<file path="config.mk">
export PLATFORM = asap7
export DESIGN_NAME = pixel_pack_writer
export DESIGN_NICKNAME = d
export VERILOG_FILES = /design/src/rtl/pixel_pack_writer_pkg.sv /design/src/rtl/pixel_pack_writer_fifo.sv /design/src/rtl/pixel_pack_writer.sv
export SDC_FILE = /design/constraint.sdc
export NUM_CORES = 1
export LEC_CHECK = 0
export CORE_MARGIN = 1
export CORE_UTILIZATION = 35
export CORNER = TC
export CTS_CLUSTER_SIZE = 10
export DETAILED_ROUTE_END_ITERATION = 6
export DONT_BUFFER_PORTS = 1
export SYNTH_ARGS = -nofsm -noshare
export SYNTH_HDL_FRONTEND = slang
export SYNTH_HIERARCHICAL = 1
export SYNTH_MINIMUM_KEEP_SIZE = 0
export SYNTH_SLANG_ARGS = --single-unit
</file>
<file path="constraint.sdc">
# times in ps, capacitances in fF
create_clock -name clock -period 505 [get_ports clock]
set_clock_uncertainty 20 [all_clocks]
set_input_delay 101 -clock clock [delete_from_list [all_inputs] [get_ports clock]]
set_output_delay 101 -clock clock [all_outputs]
set_load 1 [all_outputs]
</file>
<file path="src/rtl/pixel_pack_writer_pkg.sv">
// rtl/pixel_pack_writer_pkg.sv - shared frame geometry, write-client state encodings and FIFO entry type
package pixel_pack_writer_pkg;

    // Frame geometry and word widths shared with the frame-buffer read side.
    localparam int LOG_WIDTH    = 3;
    localparam int LOG_HEIGHT   = 2;
    localparam int LOG_TRUNC    = 18;
    localparam int LOG_MEM      = 2 * LOG_TRUNC;
    localparam int IMAGE_WIDTH  = 8;
    localparam int IMAGE_HEIGHT = 4;

    // Write-client handshake states, reusable by any memory_interface writer.
    typedef enum logic {
        WR_IDLE = 1'b0,
        WR_WAIT = 1'b1
    } wr_state_t;

    // One queued write: packed pixel pair plus the coordinates of its even pixel.
    typedef struct packed {
        logic [LOG_MEM-1:0]    data;
        logic [LOG_WIDTH-1:0]  x;
        logic [LOG_HEIGHT-1:0] y;
    } wr_word_t;

    localparam int WR_WORD_W = $bits(wr_word_t);

endpackage

</file>
<file path="src/rtl/pixel_pack_writer_fifo.sv">
// rtl/pixel_pack_writer_fifo.sv - generic synchronous FIFO with first-word fall-through read
//
// Ports:
//   clock, reset     rising-edge clock, asynchronous active-low reset
//   push, push_data  write request and data; ignored while full
//   pop, pop_data    read request; pop_data always shows the head entry
//   full, empty      occupancy flags
//   count            number of stored entries (0..DEPTH)
module pixel_fifo #(
    parameter int WIDTH     = 8,
    parameter int DEPTH     = 4,
    parameter int LOG_DEPTH = 2
) (
    input  logic                 clock,
    input  logic                 reset,
    input  logic                 push,
    input  logic [WIDTH-1:0]     push_data,
    input  logic                 pop,
    output logic [WIDTH-1:0]     pop_data,
    output logic                 full,
    output logic                 empty,
    output logic [LOG_DEPTH:0]   count
);

    logic [WIDTH-1:0]     r_mem [DEPTH];
    logic [LOG_DEPTH-1:0] r_wr_ptr;
    logic [LOG_DEPTH-1:0] r_rd_ptr;
    logic [LOG_DEPTH:0]   r_count;
    logic                 w_do_push;
    logic                 w_do_pop;

    // Full is judged on the current occupancy, so a push into a full FIFO is
    // refused even when a pop happens on the same edge.
    assign full      = (r_count == (LOG_DEPTH+1)'(DEPTH));
    assign empty     = (r_count == '0);
    assign count     = r_count;
    assign w_do_push = push & ~full;
    assign w_do_pop  = pop & ~empty;
    assign pop_data  = r_mem[r_rd_ptr];

    always_ff @(posedge clock) begin
        if (w_do_push) begin
            r_mem[r_wr_ptr] <= push_data;
        end
    end

    always_ff @(posedge clock or negedge reset) begin
        if (!reset) begin
            r_wr_ptr <= '0;
            r_rd_ptr <= '0;
            r_count  <= '0;
        end else begin
            if (w_do_push) begin
                r_wr_ptr <= r_wr_ptr + LOG_DEPTH'(1);
            end
            if (w_do_pop) begin
                r_rd_ptr <= r_rd_ptr + LOG_DEPTH'(1);
            end
            case ({w_do_push, w_do_pop})
                2'b10:   r_count <= r_count + (LOG_DEPTH+1)'(1);
                2'b01:   r_count <= r_count - (LOG_DEPTH+1)'(1);
                default: r_count <= r_count;
            endcase
        end
    end

endmodule

</file>
<file path="src/rtl/pixel_pack_writer.sv">
// rtl/pixel_pack_writer.sv - packs raster pixel pairs into memory words and issues flag/done writes
//
// Ports:
//   clock, reset        rising-edge clock, asynchronous active-low reset
//   frame_flag          start-of-frame pulse: restarts coordinates, clears overflow
//   pixel_in/valid      raster-order pixel stream
//   wr_flag             one-cycle write request to memory_interface
//   wr                  constant write direction
//   wr_x, wr_y          coordinates of the even pixel of the outstanding word
//   pixel_write         {even pixel, odd pixel}
//   done_wr             memory accepted the outstanding write
//   overflow            sticky: a packed word was dropped this frame
//   busy                words queued or a write outstanding
module pixel_pack_writer
    import pixel_pack_writer_pkg::*;
#(
    parameter int DEPTH     = 4,
    parameter int LOG_DEPTH = 2
) (
    input  logic                  clock,
    input  logic                  reset,
    input  logic                  frame_flag,
    input  logic [LOG_TRUNC-1:0]  pixel_in,
    input  logic                  pixel_valid,
    output logic                  wr_flag,
    output logic                  wr,
    output logic [LOG_WIDTH-1:0]  wr_x,
    output logic [LOG_HEIGHT-1:0] wr_y,
    output logic [LOG_MEM-1:0]    pixel_write,
    input  logic                  done_wr,
    output logic                  overflow,
    output logic                  busy
);

    logic [LOG_WIDTH-1:0]  r_cx;
    logic [LOG_HEIGHT-1:0] r_cy;
    logic [LOG_TRUNC-1:0]  r_hold;
    logic [LOG_WIDTH-1:0]  r_hold_x;
    logic [LOG_HEIGHT-1:0] r_hold_y;
    logic                  r_overflow;
    logic                  r_wr_flag;
    logic [LOG_WIDTH-1:0]  r_wr_x;
    logic [LOG_HEIGHT-1:0] r_wr_y;
    logic [LOG_MEM-1:0]    r_pixel_write;
    wr_state_t             r_state;
    wr_state_t             w_state_next;

    logic [LOG_WIDTH-1:0]  w_px;
    logic [LOG_HEIGHT-1:0] w_py;
    logic                  w_push_req;
    logic                  w_pop;
    logic                  w_full;
    logic                  w_empty;
    logic [LOG_DEPTH:0]    w_count;
    wr_word_t              w_push_word;
    wr_word_t              w_pop_word;

    // A frame_flag coinciding with a valid pixel makes that pixel (0,0).
    assign w_px = frame_flag ? '0 : r_cx;
    assign w_py = frame_flag ? '0 : r_cy;

    always_ff @(posedge clock or negedge reset) begin
        if (!reset) begin
            r_cx <= '0;
            r_cy <= '0;
        end else if (pixel_valid) begin
            if (w_px == LOG_WIDTH'(IMAGE_WIDTH - 1)) begin
                r_cx <= '0;
                r_cy <= (w_py == LOG_HEIGHT'(IMAGE_HEIGHT - 1)) ? '0 : w_py + LOG_HEIGHT'(1);
            end else begin
                r_cx <= w_px + LOG_WIDTH'(1);
                r_cy <= w_py;
            end
        end else if (frame_flag) begin
            r_cx <= '0;
            r_cy <= '0;
        end
    end

    // The even pixel waits in hold; a frame restart discards it implicitly
    // because the next pixel is even again and overwrites it.
    always_ff @(posedge clock or negedge reset) begin
        if (!reset) begin
            r_hold   <= '0;
            r_hold_x <= '0;
            r_hold_y <= '0;
        end else if (pixel_valid && !w_px[0]) begin
            r_hold   <= pixel_in;
            r_hold_x <= w_px;
            r_hold_y <= w_py;
        end
    end

    assign w_push_req       = pixel_valid & w_px[0];
    assign w_push_word.data = {r_hold, pixel_in};
    assign w_push_word.x    = r_hold_x;
    assign w_push_word.y    = r_hold_y;

    pixel_fifo #(
        .WIDTH     (WR_WORD_W),
        .DEPTH     (DEPTH),
        .LOG_DEPTH (LOG_DEPTH)
    ) u_fifo (
        .clock     (clock),
        .reset     (reset),
        .push      (w_push_req),
        .push_data (w_push_word),
        .pop       (w_pop),
        .pop_data  (w_pop_word),
        .full      (w_full),
        .empty     (w_empty),
        .count     (w_count)
    );

    // A pair arriving while the FIFO is full is lost; the frame restart is the
    // only way to clear the record of it.
    always_ff @(posedge clock or negedge reset) begin
        if (!reset) begin
            r_overflow <= 1'b0;
        end else if (frame_flag) begin
            r_overflow <= 1'b0;
        end else if (w_push_req && w_full) begin
            r_overflow <= 1'b1;
        end
    end

    always_ff @(posedge clock or negedge reset) begin
        if (!reset) begin
            r_state <= WR_IDLE;
        end else begin
            r_state <= w_state_next;
        end
    end

    always_comb begin
        w_state_next = r_state;
        w_pop        = 1'b0;
        case (r_state)
            WR_IDLE: begin
                if (!w_empty) begin
                    w_pop        = 1'b1;
                    w_state_next = WR_WAIT;
                end
            end
            WR_WAIT: begin
                if (done_wr) begin
                    if (!w_empty) begin
                        w_pop = 1'b1;
                    end else begin
                        w_state_next = WR_IDLE;
                    end
                end
            end
            default: begin
                w_state_next = WR_IDLE;
            end
        endcase
    end

    // Output registers load only on a pop, so they stay stable for the whole
    // time a write is outstanding.
    always_ff @(posedge clock or negedge reset) begin
        if (!reset) begin
            r_wr_flag     <= 1'b0;
            r_wr_x        <= '0;
            r_wr_y        <= '0;
            r_pixel_write <= '0;
        end else begin
            r_wr_flag <= w_pop;
            if (w_pop) begin
                r_wr_x        <= w_pop_word.x;
                r_wr_y        <= w_pop_word.y;
                r_pixel_write <= w_pop_word.data;
            end
        end
    end

    assign wr_flag     = r_wr_flag;
    assign wr          = 1'b1;
    assign wr_x        = r_wr_x;
    assign wr_y        = r_wr_y;
    assign pixel_write = r_pixel_write;
    assign overflow    = r_overflow;
    assign busy        = (w_count != '0) | (r_state == WR_WAIT);

endmodule

</file>
# [Word level (Yosys, flattened, before mapping)]
# Memory sizes are Yosys's and may differ from the RTL's. A register that Yosys moved wholly into a read port is not among the register bits.
# Cells that the tools add are included.
[word_totals] register_bits=38 ramBits=164 input_bits=23 output_inout_bits=45 wordCells=55 mem_count=1
[mem_list] memory="u_fifo.r_mem" words=4 width=41 read_ports=1 rd_ports_with_merged_regs=1 write_ports=1 line="pixel_pack_writer_fifo.sv:25" rtl="logic [WIDTH-1:0] r_mem [DEPTH];"
[op_classes] n_addsub=6 eq_ne=5 n_mux=17 n_bitwise=7 reduce_logical=8
[op_table] cell="3-bit 2-to-1 mux" count=3
[op_table] cell="2-bit 2-to-1 mux" count=4
[op_table] cell="1-bit 2-to-1 mux" count=7
[op_table] cell="2-bit by 1-bit adder with 2-bit output (second input constant)" count=3
[op_table] cell="3-bit by 1-bit adder with 3-bit output (second input constant)" count=2
[op_table] cell="3-bit equality test (second input constant)" count=2
[op_table] cell="3-bit case mux with 2 select lines" count=1
[op_table] cell="2-bit equality test (second input constant)" count=2
[op_table] cell="1-bit case mux with 2 select lines" count=2
[op_table] cell="2-bit nonzero test" count=2
[op_table] cell="1-bit AND" count=3
[op_table] cell="3-bit logical NOT" count=1
[op_table] cell="1-bit inverter" count=3
[op_table] cell="3-bit nonzero test" count=1
[op_table] cell="3-bit by 1-bit subtractor with 3-bit output (second input constant)" count=1
[op_table] cell="2-bit by 1-bit equality test with 1-bit output (second input constant)" count=1
[op_table] cell="1-bit logical AND" count=2
[op_table] cell="1-bit logical NOT" count=2
[op_table] cell="1-bit bitwise OR" count=1

# [Depth between registers and ports, before layout]
# Gate-level depths: netlist (run 1).
[depth] word_depth=7 ltp_mapped=9

# [By module]
# The synthesis (run 1) kept the hierarchy.
[by_module_without_submodules] mod="pixel_fifo" n_inst=1 cells_each=893 area_per_inst_um2=113.462 seq_area_each_um2=50.476
[by_module_without_submodules] mod="pixel_pack_writer" n_inst=1 cells_each=315 area_per_inst_um2=47.123 seq_area_each_um2=27.294

# [Worst setup path before layout (run 1)]
# No wires, ideal clock.
[synth_timing] path_type="register to register" from="reg u_fifo.r_count[2], in the netlist u_fifo/count[2]" to="reg u_fifo.r_count[2], in the netlist u_fifo/count[2]" arrival_time_ps=317.9 setup_slack_ps=158.6 stages_incl_launch_ff=10 path_buffers=4 period_less_slack_ps=346.4 cell_sequence="DFFASRHQNx1 BUFx3 AND3x1 BUFx2 BUFx2 NOR2x2 BUFx3 OR3x1 OR3x1 OA211x2"
[synth_via] elab_chain_len=7 elab_cells_between_ends=15 classes_between="add/sub (2); eq/ne (3); mux (4); bitwise (4); reduce/logical (2)"
[synth_rtl] item="start: declaration" line="pixel_pack_writer_fifo.sv:28" rtl="logic [LOG_DEPTH:0] r_count;"
[synth_rtl] item="start signal: assignment" line="pixel_pack_writer_fifo.sv:60" rtl="2'b10: r_count <= r_count + (LOG_DEPTH+1)'(1);"
[synth_rtl] item="start signal: assignment" line="pixel_pack_writer_fifo.sv:61" rtl="2'b01: r_count <= r_count - (LOG_DEPTH+1)'(1);"
[synth_rtl] item="start signal: assignment" line="pixel_pack_writer_fifo.sv:62" rtl="default: r_count <= r_count;"
[synth_rtl] item="3-bit logical NOT *" line="pixel_pack_writer_fifo.sv:35" rtl="assign empty = (r_count == '0);"
[synth_rtl] item="via w_empty" line="pixel_pack_writer.sv:53" rtl="logic w_empty;"
[synth_rtl] item="1-bit 2-to-1 mux *" line="pixel_pack_writer.sv:140, pixel_pack_writer.sv:147"
[synth_rtl] item="1-bit 2-to-1 mux" line="pixel_pack_writer.sv:146" rtl="if (done_wr) begin"
[synth_rtl] item="1-bit case mux with 2 select lines *" line="pixel_pack_writer.sv:138" rtl="case (r_state)"
[synth_rtl] item="via w_pop" line="pixel_pack_writer.sv:51" rtl="logic w_pop;"
[synth_rtl] item="1-bit AND *" line="pixel_pack_writer_fifo.sv:38" rtl="assign w_do_pop = pop & ~empty;"
[synth_rtl] item="2-bit by 1-bit equality test with 1-bit output / 2-bit equality test (equally long branches)" line="pixel_pack_writer_fifo.sv:59" rtl="case ({w_do_push, w_do_pop})"
[synth_rtl] item="3-bit case mux with 2 select lines / 2-bit nonzero test (equally long branches)"
# The timed path passes the listed nets; every way through them passes the cells marked *.
# A chain may end at the register's enable or synchronous reset.

# [Worst setup path in the final report (run 1)]
[layout_timing] from="reg r_cx[0]" to="mem u_fifo/r_mem[2][14] (netlist bit)"
[layout_via] elab_chain_len=5
[layout_rtl] item="start: declaration" line="pixel_pack_writer.sv:35" rtl="logic [LOG_WIDTH-1:0] r_cx;"
[layout_rtl] item="start signal: assignment" line="pixel_pack_writer.sv:71" rtl="r_cx <= w_px + LOG_WIDTH'(1);"
[layout_rtl] item="3-bit 2-to-1 mux"
[layout_rtl] item="1-bit AND" line="pixel_pack_writer.sv:94" rtl="assign w_push_req = pixel_valid & w_px[0];"
[layout_rtl] item="via w_push_req" line="pixel_pack_writer.sv:50" rtl="logic w_push_req;"
[layout_rtl] item="1-bit AND" line="pixel_pack_writer_fifo.sv:37" rtl="assign w_do_push = push & ~full;"
[layout_rtl] item="1-bit 2-to-1 mux" line="pixel_pack_writer_fifo.sv:42" rtl="if (w_do_push) begin"
[layout_rtl] item="1-bit 2-to-1 mux (implied by the code)" line="pixel_pack_writer_fifo.sv:43" rtl="r_mem[r_wr_ptr] <= push_data;"
[layout_rtl] item="end: declaration" line="pixel_pack_writer_fifo.sv:25"
# The timed path passes the listed nets, and every way through them passes these cells.

==> results of run 1 <==
-- kinds of logic (layout without fill, tap and decap cells) --
kind of cell	after synthesis	after routing
AOI/OAI and AO/OA	368	368
xor gates and xnor gates	7	7
buffers and inverters	248	260
DFF	243	243
and+or+nand+nor	340	340
other	2	80
-- synth_stat cells --
master       number  share of area [%]
OA21x2           86                5.5
INVx1           161                4.4
NOR3x1            1               0.10
AO32x1            1              0.073
BUFx3             4               0.22
BUFx4f            3               0.22
AO21x1          170                9.3
OAI21x1           5               0.36
XNOR2x2           5               0.50
AND2x4            3               0.27
AND2x2           21                1.1
BUFx2            56                2.5
NOR2x1          129                7.0
OR3x1            46                2.5
DFFHQNx1        164                 30
BUFx6f           24                2.2
NOR2x2            2               0.18
OR2x2             3               0.16
AO21x2           58                3.7
OA211x2          48                3.5
TIEHIx1           2              0.054
OR2x4             1              0.073
DFFASRHQNx1      79                 19
OR2x6             1               0.11
NAND2x2           2               0.18
AND4x1            1              0.064
OR4x1             3               0.19
NAND2x1          84                4.6
AND3x1           43                2.3
XOR2x2            1               0.10
XNOR2x1           1               0.11
-- worst paths after layout --
kind,to,slack (ps),depth (start not counted)
hold / removal,r_cx[2]$_DFF_PN0_,4,2
setup / recovery,u_fifo/r_mem[2][14]$_DFFE_PP_,113,7
hold reg to reg,u_fifo/r_mem[1][40]$_DFFE_PP_,46,2
max in group asynchronous,pixel_write[25]$_DFFE_PN0P_,396,2
setup reg to reg,u_fifo/r_mem[2][14]$_DFFE_PP_,113,7
min in group asynchronous,pixel_write[33]$_DFFE_PN0P_,13,2
-- placed cells by master, fill, tap and decap left out, types with 21 or more instances in the layout --
cell type      n
AO21x1       170
DFFHQNx1     164
INVx1        160
NOR2x1       129
OA21x2        86
NAND2x1       84
TIEHIx1       80
DFFASRHQNx1   79
AO21x2        58
BUFx2         54
OA211x2       48
OR3x1         46
AND3x1        43
BUFx16f       26
AND2x2        21
-- metrics by stage --
step / area, um^2 / power (mW) / utilization [%]
floorplan: 164 / 2.27 / -
global placement: 162 / 2.37 / 35.5
detailed placement: 162 / 2.38 / 35.5
CTS: 175 / 3.03 / 38.3
global route: 175 / 3.13 / 38.4
finish: 175 / 3.02 / 38.4
-- where the power goes --
group | total, mW | switching [mW] | internal, mW | leakage (nW)
Clock | 0.647 | 0.237 | 0.410 | 15.5
Sequential | 1.17 | 0.159 | 1.01 | 51.5
Combinational | 1.20 | 0.572 | 0.631 | 68.3
-- flip-flops by register name, summed over array words and instances (netlist names) --
name and flops:
overflow 1, pixel_write 36, r_cx 3, r_cy 2, r_hold 18, r_hold_x 3, r_hold_y 2, r_state 1
u_fifo/count 3, u_fifo/r_mem 164, u_fifo/r_rd_ptr 2, u_fifo/r_wr_ptr 2, wr_flag 1, wr_x 3, wr_y 2
-- final cells by class --
class / count / share of cell area [%]
clock buffer: 49 / 5.89
clock inverter: 1 / 0.0666
inverter: 161 / 4.03
multi-input combinational: 715 / 38.5
sequential: 243 / 44.4
tap: 158 / 2.63
tie: 80 / 2.00
timing repair buffer: 49 / 2.48
-- per-layer routing --
metal  share of wire [%]  track usage (%)
M5                   2.5             1.28
M2                    43             18.0
M6                     0                0
M3                    48             14.7
M4                   6.8             1.88
M7                     0                0
-- critical path, delay by kind of cell, from the launching register on --
family                 cells  cell delay [ps]
flip-flops                 1               77
AND/OR/NAND/NOR            4              111
buffers and inverters      1               49
AO/OA/AOI/OAI              2               91
-- repair_timing --
action | CTS | global route
hold buffers | 27 | 8
endpoints found under the setup margin | 0 | 0
hold endpoints to repair | 138 | 8
==> results.sh, run 1 <==
export IMPL_status="finished clean"
export IMPL_cp_required_ps=569
export IMPL_critPathSlowestCell="DFFASRHQNx1"
export IMPL_clockRootBuffer="BUFx8"
export IMPL_synthSimpleGateAreaFrac_pct=18.9
export IMPL_cp_max_fo=38
export IMPL_nFillCells=2192
export IMPL_m3RoutedLength_mm=1.64
export IMPL_numClockSinks=243
export IMPL_hold_viol=0
export IMPL_tightest_slew_ps=260
export IMPL_hold_slack_ps=4.38
export IMPL_clkLatencyLatePin_ps=95
export IMPL_end_kind="flop"
export IMPL_finalCriticalPeriod_ps=392
export IMPL_yosysSeqAreaShare_pct=48.4
export IMPL_setup_violations=0
export IMPL_via_per_inst=6.95
export IMPL_core_um2=456
export IMPL_firstDrtPassIters=4
export IMPL_place_hpwl_mm=1.96
export IMPL_track_usage_pct=7.37
export IMPL_layout_nets=1301
export IMPL_drc=0
export IMPL_synthDistinctLibCells=31
export IMPL_die_y_um=23.4
export IMPL_die_x_um=23.4
export IMPL_gp_congestion=0.530
export IMPL_p_leak_nw=135
export IMPL_clkTransAtPathRegs_ps=12
export IMPL_place_ws_ps=120
export IMPL_numCtsBuffers=28
export IMPL_powerDensity_nw_per_um2=17300
export IMPL_register_area_um2=77.8
export IMPL_period_share_pct=77.7
export IMPL_ir_drop_mv=5.24
export IMPL_synth_seq_cells=243
export IMPL_slew_viol_final=0
export IMPL_netlist_instances=1208
export IMPL_ant_nets=0
export IMPL_fmax_mhz=2550
export IMPL_grt_max_degree=121
export IMPL_cts_tree="done"
export IMPL_routed_wl_mm=3.44
export IMPL_syn_area_um2=161
export IMPL_startpoint="r_cx[0]$_DFF_PN0_"
export IMPL_syn_avg_cell_area_um2=0.133
export IMPL_drt_wirelength_per_cell_um=2.36
export IMPL_cp_slowest_stage_delay_ps=77
export IMPL_worst_slack_ps=113
export IMPL_cts_setup_buffers=0
export IMPL_rr_startpoint="r_cx[0]$_DFF_PN0_"
export IMPL_pin_count=68
export IMPL_slew_headroom_pct=18.7
export IMPL_synth_comb_area_leader="compound AO/OA/AOI/OAI gates"
export IMPL_syn2layout_area_growth_pct=9.05
export IMPL_die_area_um2=548
export IMPL_grt_pass1_vias=9084
export IMPL_dr_first_iter_drc_count=194
export IMPL_crit_chain="NOR2x1 > AND2x2 > AND2x2 > OA211x2 > BUFx10 > NOR2x1 > AO21x1"
export IMPL_synthAdderAreaFrac_pct=0
export IMPL_cts_max_path_buffers=3
export IMPL_initial_utilization_pct=35.2
export IMPL_rsz0062_at_grt="false"
export IMPL_gr_total_overflow=0
export IMPL_drv_cap=0
export IMPL_synth_compound_gate_area_share_pct=22.3
export IMPL_fin_cells=1456
export IMPL_grt_pass1_wl_mm=5.19
export IMPL_m2_length_mm=1.48
export IMPL_via_count=10120
export IMPL_antenna_cells=0
export IMPL_ys_warn_count=33
export IMPL_ctsHtreeMaxLevel=1
export IMPL_synth_xor_area_share_pct=0.708
export IMPL_rows=79
export IMPL_hp_start="frame_flag"
export IMPL_portBuffers=0
export IMPL_layout_drive_gt1_share_pct=25.5
export IMPL_multiInputGateArea_um2=67.4
export IMPL_place_inst=1371
export IMPL_worstPathArrival_ps=456
export IMPL_path_class="flop to flop"
export IMPL_dr_wl_m4_um=235
export IMPL_startpoint_type="flop"
export IMPL_setup_tns_ps=0
export IMPL_min_path_type="input port to flop"
Note: power is estimated with default switching activity, not from simulation.
==> run 2, diff against run 1 <==
Clock period 505 ps to 360 ps, I/O delays scaled along.
==> run 2 against run 1 <==
  * Wire length down 5.3%
  * Critical path depth decreased by 1
  * Total power grew 42%
  * Largest power group unchanged
  * Maximum frequency increased by 12%
  * Die area is the same
  * Utilization up 0.86 points
  * Design area up 2.2%
  * Via count is 1.5% higher
  * Final cell count is 3.0% higher
  * Sequential share of layout area down 0.97 points
  * Clock-buffer cell count is 1 higher
==> results.sh, run 2 (synthesized netlist as in run 1, its figures left out) <==
export IMPL_final_cell_mix="AO21x1 (170), DFFHQNx1 (164), INVx1 (160)"
export IMPL_p_leak_nw=140
export IMPL_grt_max_degree=167
export IMPL_powerDensity_nw_per_um2=23900
export IMPL_layout_drive_gt1_share_pct=28.0
export IMPL_regToRegEndpoint="wr_x[0]$_DFFE_PN0P_"
export IMPL_worstPathArrival_ps=404
export IMPL_antenna_cells=0
export IMPL_tightest_slew_ps=228
export IMPL_largest_register_ffs=164
export IMPL_grt_pass1_vias=9471
export IMPL_via_per_inst=6.85
export IMPL_sw_frac_of_total_pct=31.6
export IMPL_path_class="flop to flop"
export IMPL_routed_wl_mm=3.26
export IMPL_cts_tree="done"
export IMPL_worstHoldEndpoint="u_fifo/r_mem[0][16]$_DFFE_PP_"
export IMPL_clkTransAtPathRegs_ps=12
export IMPL_pin_count=68
export IMPL_cp_slowest_stage_delay_ps=67
export IMPL_netSwitchingPower_mw=1.36
export IMPL_hold_viol=0
export IMPL_rows=79
export IMPL_max_flop_register="u_fifo/r_mem"
export IMPL_drt_wirelength_per_cell_um=2.17
export IMPL_numCtsBuffers=28
export IMPL_cts_max_path_buffers=3
export IMPL_gp_congestion=0.540
export IMPL_gr_total_overflow=0
export IMPL_rsz0062_at_grt="false"
export IMPL_ir_drop_mv=10.3
export IMPL_initial_utilization_pct=35.2
export IMPL_status="finished clean"
export IMPL_ant_nets=0
export IMPL_slew_viol_final=0
export IMPL_min_path_type="input port to flop"
export IMPL_drc=0
export IMPL_clock_power_share_pct=21.2
export IMPL_internal_power_mw=2.93
export IMPL_final_common_cell="AO21x1"
export IMPL_die_x_um=23.4
export IMPL_die_y_um=23.4
export IMPL_r2r_slack_ps=10
export IMPL_end_kind="flop"
export IMPL_layout_nets=1344
export IMPL_portBuffers=0
export IMPL_slew_headroom_pct=28.9
export IMPL_pwr_share_comb_pct=40.5
export IMPL_drv_cap=0
export IMPL_crit_chain="BUFx24 > NAND2x1 > OA21x2 > AO21x1 > OR3x1 > OA21x2"
export IMPL_setup_violations=0
export IMPL_finalCriticalPeriod_ps=350
export IMPL_hold_depth=3
export IMPL_cp_max_fo=166
export IMPL_numClockSinks=243
export IMPL_cp_required_ps=414
export IMPL_power_mw=4.29
export IMPL_syn2layout_area_growth_pct=11.5
export IMPL_clkLatencyLatePin_ps=95
export IMPL_hp_start="pixel_in[11]"
export IMPL_power_share_sequential_pct=38.3
export IMPL_setup_tns_ps=0
export IMPL_track_usage_pct=7.06
export IMPL_die_area_um2=548
export IMPL_cpMostUsedCell="OA21x2"
export IMPL_startpoint_type="flop"
export IMPL_rr_startpoint="u_fifo/r_rd_ptr[0]$_DFFE_PN0P_"
export IMPL_dr_first_iter_drc_count=240
export IMPL_core_um2=456
export IMPL_nFillCells=2175
export IMPL_critPathSlowestCell="DFFASRHQNx1"
export IMPL_period_share_pct=97.1
export IMPL_ctsHtreeMaxLevel=1
export IMPL_fmax_mhz=2860
export IMPL_clockRootBuffer="BUFx8"
export IMPL_place_hpwl_mm=1.98
export IMPL_r2r_cells=6
export IMPL_firstDrtPassIters=4
export IMPL_grt_pass1_wl_mm=5.08
export IMPL_via_count=10276
run 2: worst max-delay path by stage:
stage | startpoint | endpoint | cells past startpoint
3_3_place_gp | r_cx[0]$_DFF_PN0_ | u_fifo/r_mem[2][16]$_DFFE_PP_ | 7
3_5_place_dp | r_cx[0]$_DFF_PN0_ | u_fifo/r_mem[2][16]$_DFFE_PP_ | 7
4_1_cts | r_cx[0]$_DFF_PN0_ | u_fifo/r_mem[0][19]$_DFFE_PP_ | 8
5_1_grt | u_fifo/r_rd_ptr[0]$_DFFE_PN0P_ | wr_x[0]$_DFFE_PN0P_ | 6
6_report | u_fifo/r_rd_ptr[0]$_DFFE_PN0P_ | wr_x[0]$_DFFE_PN0P_ | 6
2_1_floorplan | u_fifo/count[2]$_DFFE_PN0P_ | u_fifo/count[2]$_DFFE_PN0P_ | 9
run 2: metrics by stage:
step | hold slack [ps] | cell area [um^2] | instances | setup WS [ps] | utilization (%)
detailed placement | 36.1 | 163 | 1380 | 36.1 | 35.8
global placement | 39.6 | 163 | 1380 | 40.1 | 35.8
CTS | 0.137 | 179 | 1499 | 15.2 | 39.2
global route | 0.368 | 179 | 1500 | 2.46 | 39.3
finish | 4.55 | 179 | 1500 | 10.4 | 39.3
floorplan | 30.8 | 164 | 1286 | 13.6 | -
run 2: power groups by stage:
stage / sequential (mW) / combinational [mW] / clock (mW)
floorplan: 1.64 / 1.54 / 0
global placement: 1.66 / 1.67 / 0
detailed placement: 1.66 / 1.68 / 0
CTS: 1.64 / 1.74 / 0.919
global route: 1.66 / 1.84 / 0.946
finish: 1.64 / 1.74 / 0.908
run 2: cell type report:
class	count	area, um^2	share of cell area (%)
inverters	161	7.06	3.94
clock inverters	1	0.117	0.0651
tie cells	80	3.50	1.95
multi-input cells	715	67.5	37.7
flip-flops and latches	243	77.8	43.4
well taps	158	4.61	2.57
clock buffers	50	10.4	5.81
repair buffers	92	8.14	4.54
run 2: per-layer routing:
layer  up-vias  routed length, um  global-route usage [%]
M3         416               1530                    14.1
M5           0                 78                    1.17
M4          89                235                    1.79
M7           -                  0                       0
M1        4053                  -                       -
M2        5718               1410                    17.4
M6           0                  0                       0
run 2: timing repair:
| action | 4_1_cts | 5_1_grt |
|---|---|---|
| hold endpoints to repair | 185 | 0 |
| endpoints found under the setup margin | 0 | 4 |
| hold buffers | 68 | 0 |
| setup buffers | 0 | 1 |
run 2: worst max-delay path, delay by kind of cell, from the launching register on:
family | cells | cell delay [ps]
compound gates | 3 | 70
buf+inv | 1 | 40
flops | 1 | 67
simple gates | 2 | 64
==> run 3, diff against run 2 <==
Settings changed: CORE_MARGIN 1 to not set, PLACE_DENSITY_LB_ADDON set to 0.15.
==> run 3 against run 2 <==
  * Total power up 0.18%
  * Largest cell class unchanged
  * First-iteration DRC count down 17%
  * Design area up 0.33%
  * Clock power up 0.7%
  * Setup slack better by 14 ps
  * Final cell count up 0.27%
  * Register-to-register slack better by 14 ps
  * Critical endpoint is now u_fifo/r_mem[0][16]$_DFFE_PP_
  * Maximum frequency up 4.2%
  * Critical path depth up 2
  * Combinational power about the same
  * Global-route usage up 0.48 points
==> results.sh, run 3 (synthesized netlist as in run 1, its figures left out) <==
export IMPL_status="finished clean"
export IMPL_via_per_inst=6.81
export IMPL_place_hpwl_mm=2.07
export IMPL_fin_cells=1504
export IMPL_hold_depth=3
export IMPL_end_kind="flop"
export IMPL_cp_required_ps=425
export IMPL_clockRootBuffer="BUFx8"
export IMPL_initial_utilization_pct=35.2
export IMPL_cts_max_path_buffers=3
export IMPL_netSwitchingPower_mw=1.37
export IMPL_pwr_share_comb_pct=40.5
export IMPL_antenna_cells=0
export IMPL_r2r_cells=8
export IMPL_drv_cap=0
export IMPL_min_path_type="input port to flop"
export IMPL_nFillCells=2283
export IMPL_ctsHtreeMaxLevel=1
export IMPL_clock_power_share_pct=21.3
export IMPL_die_x_um=23.4
export IMPL_tightest_slew_ps=147
export IMPL_final_cell_mix="AO21x1 (170), DFFHQNx1 (164), INVx1 (160)"
export IMPL_path_class="flop to flop"
export IMPL_track_usage_pct=7.54
export IMPL_hold_viol=0
export IMPL_setup_tns_ps=0
export IMPL_clkLatencyLatePin_ps=96
export IMPL_multiInputGateArea_um2=67.4
export IMPL_die_y_um=23.4
export IMPL_placed_area_um2=164
export IMPL_startpoint_type="flop"
export IMPL_ant_nets=0
export IMPL_die_area_um2=548
export IMPL_dr_first_iter_drc_count=199
export IMPL_slew_headroom_pct=54.1
export IMPL_p_leak_nw=142
export IMPL_layout_nets=1348
export IMPL_fmax_mhz=2980
export IMPL_max_flop_register="u_fifo/r_mem"
export IMPL_cts_tree="done"
export IMPL_slew_viol_final=0
export IMPL_rsz0062_at_grt="false"
export IMPL_largest_register_ffs=164
export IMPL_place_inst=1384
export IMPL_routed_wl_mm=3.47
export IMPL_internal_power_mw=2.93
export IMPL_via_count=10245
export IMPL_worstPathArrival_ps=400
export IMPL_setup_violations=0
export IMPL_pin_count=68
export IMPL_crit_chain="NOR2x1 > AND2x2 > AND2x2 > OA211x2 > BUFx6f > NOR2x1 > AO21x1 > BUFx2"
export IMPL_layout_drive_gt1_share_pct=28.2
export IMPL_core_um2=456
export IMPL_drt_wirelength_per_cell_um=2.31
export IMPL_cp_max_fo=20
export IMPL_sw_frac_of_total_pct=31.8
export IMPL_powerDensity_nw_per_um2=23900
export IMPL_clkTransAtPathRegs_ps=12
export IMPL_grt_pass1_wl_mm=5.32
export IMPL_grt_pass1_vias=9567
export IMPL_m3RoutedLength_mm=1.61
export IMPL_final_cell_area_um2=180
export IMPL_r2r_slack_ps=25
export IMPL_ir_drop_mv=7.86
export IMPL_numClockSinks=243
export IMPL_register_area_um2=77.8
export IMPL_power_share_sequential_pct=38.2
export IMPL_rr_startpoint="r_cx[0]$_DFF_PN0_"
export IMPL_gr_total_overflow=0
export IMPL_drc=0
export IMPL_critPathSlowestCell="DFFASRHQNx1"
export IMPL_syn2layout_area_growth_pct=11.9
export IMPL_dr_wl_m4_um=177
export IMPL_worstHoldEndpoint="u_fifo/r_mem[0][7]$_DFFE_PP_"
export IMPL_grt_max_degree=117
export IMPL_period_share_pct=93.2
export IMPL_rows=79
export IMPL_final_common_cell="AO21x1"
export IMPL_regToRegEndpoint="u_fifo/r_mem[0][16]$_DFFE_PP_"
export IMPL_numCtsBuffers=28
export IMPL_m2_length_mm=1.59
export IMPL_firstDrtPassIters=4
export IMPL_hp_start="pixel_in[2]"
export IMPL_portBuffers=0
export IMPL_cp_slowest_stage_delay_ps=62
export IMPL_finalCriticalPeriod_ps=335
export IMPL_gp_congestion=0.525
[run 3: worst max path at each step]
stage                                          endpoint                         from  slack [ps]
after floorplan             u_fifo/count[2]$_DFFE_PN0P_  u_fifo/count[2]$_DFFE_PN0P_          14
after global placement    u_fifo/r_mem[0][17]$_DFFE_PP_                   frame_flag          41
after detailed placement  u_fifo/r_mem[0][11]$_DFFE_PP_                   frame_flag          39
after CTS                                          busy  u_fifo/count[2]$_DFFE_PN0P_           2
after global routing      u_fifo/r_mem[0][16]$_DFFE_PP_            r_cx[0]$_DFF_PN0_          14
final                     u_fifo/r_mem[0][16]$_DFFE_PP_            r_cx[0]$_DFF_PN0_          25
[run 3: worst max-delay path, delay by kind of cell, from the launching register on]
| family | cells | cell delay (ps) |
|---|---|---|
| compound gates | 2 | 76 |
| buf+inv | 2 | 56 |
| flops | 1 | 62 |
| simple gates | 4 | 98 |
[run 3: repair_timing]
action | CTS | global route
hold buffers | 68 | 0
endpoints found under the setup margin | 0 | 1
endpoints found under the hold margin | 181 | 0
setup buffers | 0 | 1
[run 3: through the flow]
| step | hold slack, ps | setup WS (ps) | power, mW | util (%) |
|---|---|---|---|---|
| 2_1_floorplan | 30.8 | 13.6 | 3.18 | - |
| 3_3_place_gp | 33.4 | 40.9 | 3.35 | 35.9 |
| 5_1_grt | 0.781 | 13.8 | 4.47 | 39.4 |
| 3_5_place_dp | 33.5 | 38.6 | 3.35 | 35.9 |
| 4_1_cts | 0.727 | 2.22 | 4.33 | 39.4 |
| 6_report | 3.09 | 24.6 | 4.30 | 39.4 |
[run 3: final cells by class]
| type | count | share of cell area (%) |
|---|---|---|
| Clock buffer | 50 | 5.79 |
| Clock inverter | 1 | 0.0649 |
| Inverter | 161 | 3.93 |
| Multi-Input combinational cell | 715 | 37.5 |
| Sequential cell | 243 | 43.3 |
| Tap cell | 158 | 2.56 |
| Tie cell | 80 | 1.95 |
| Timing Repair Buffer | 96 | 4.89 |
[run 3: power groups by stage]
| stage | Clock, mW | Sequential, mW | Combinational (mW) |
|---|---|---|---|
| 3_5_place_dp | 0 | 1.66 | 1.69 |
| 2_1_floorplan | 0 | 1.64 | 1.54 |
| 6_report | 0.914 | 1.64 | 1.74 |
| 5_1_grt | 0.958 | 1.66 | 1.85 |
| 4_1_cts | 0.927 | 1.64 | 1.76 |
| 3_3_place_gp | 0 | 1.66 | 1.69 |
[run 3: metal layers]
layer | GRT usage (%) | part of all wire (%)
M7 | 0 | 0
M6 | 0 | 0
M5 | 1.47 | 2.8
M4 | 1.60 | 5.1
M3 | 14.8 | 46
M2 | 19.0 | 46
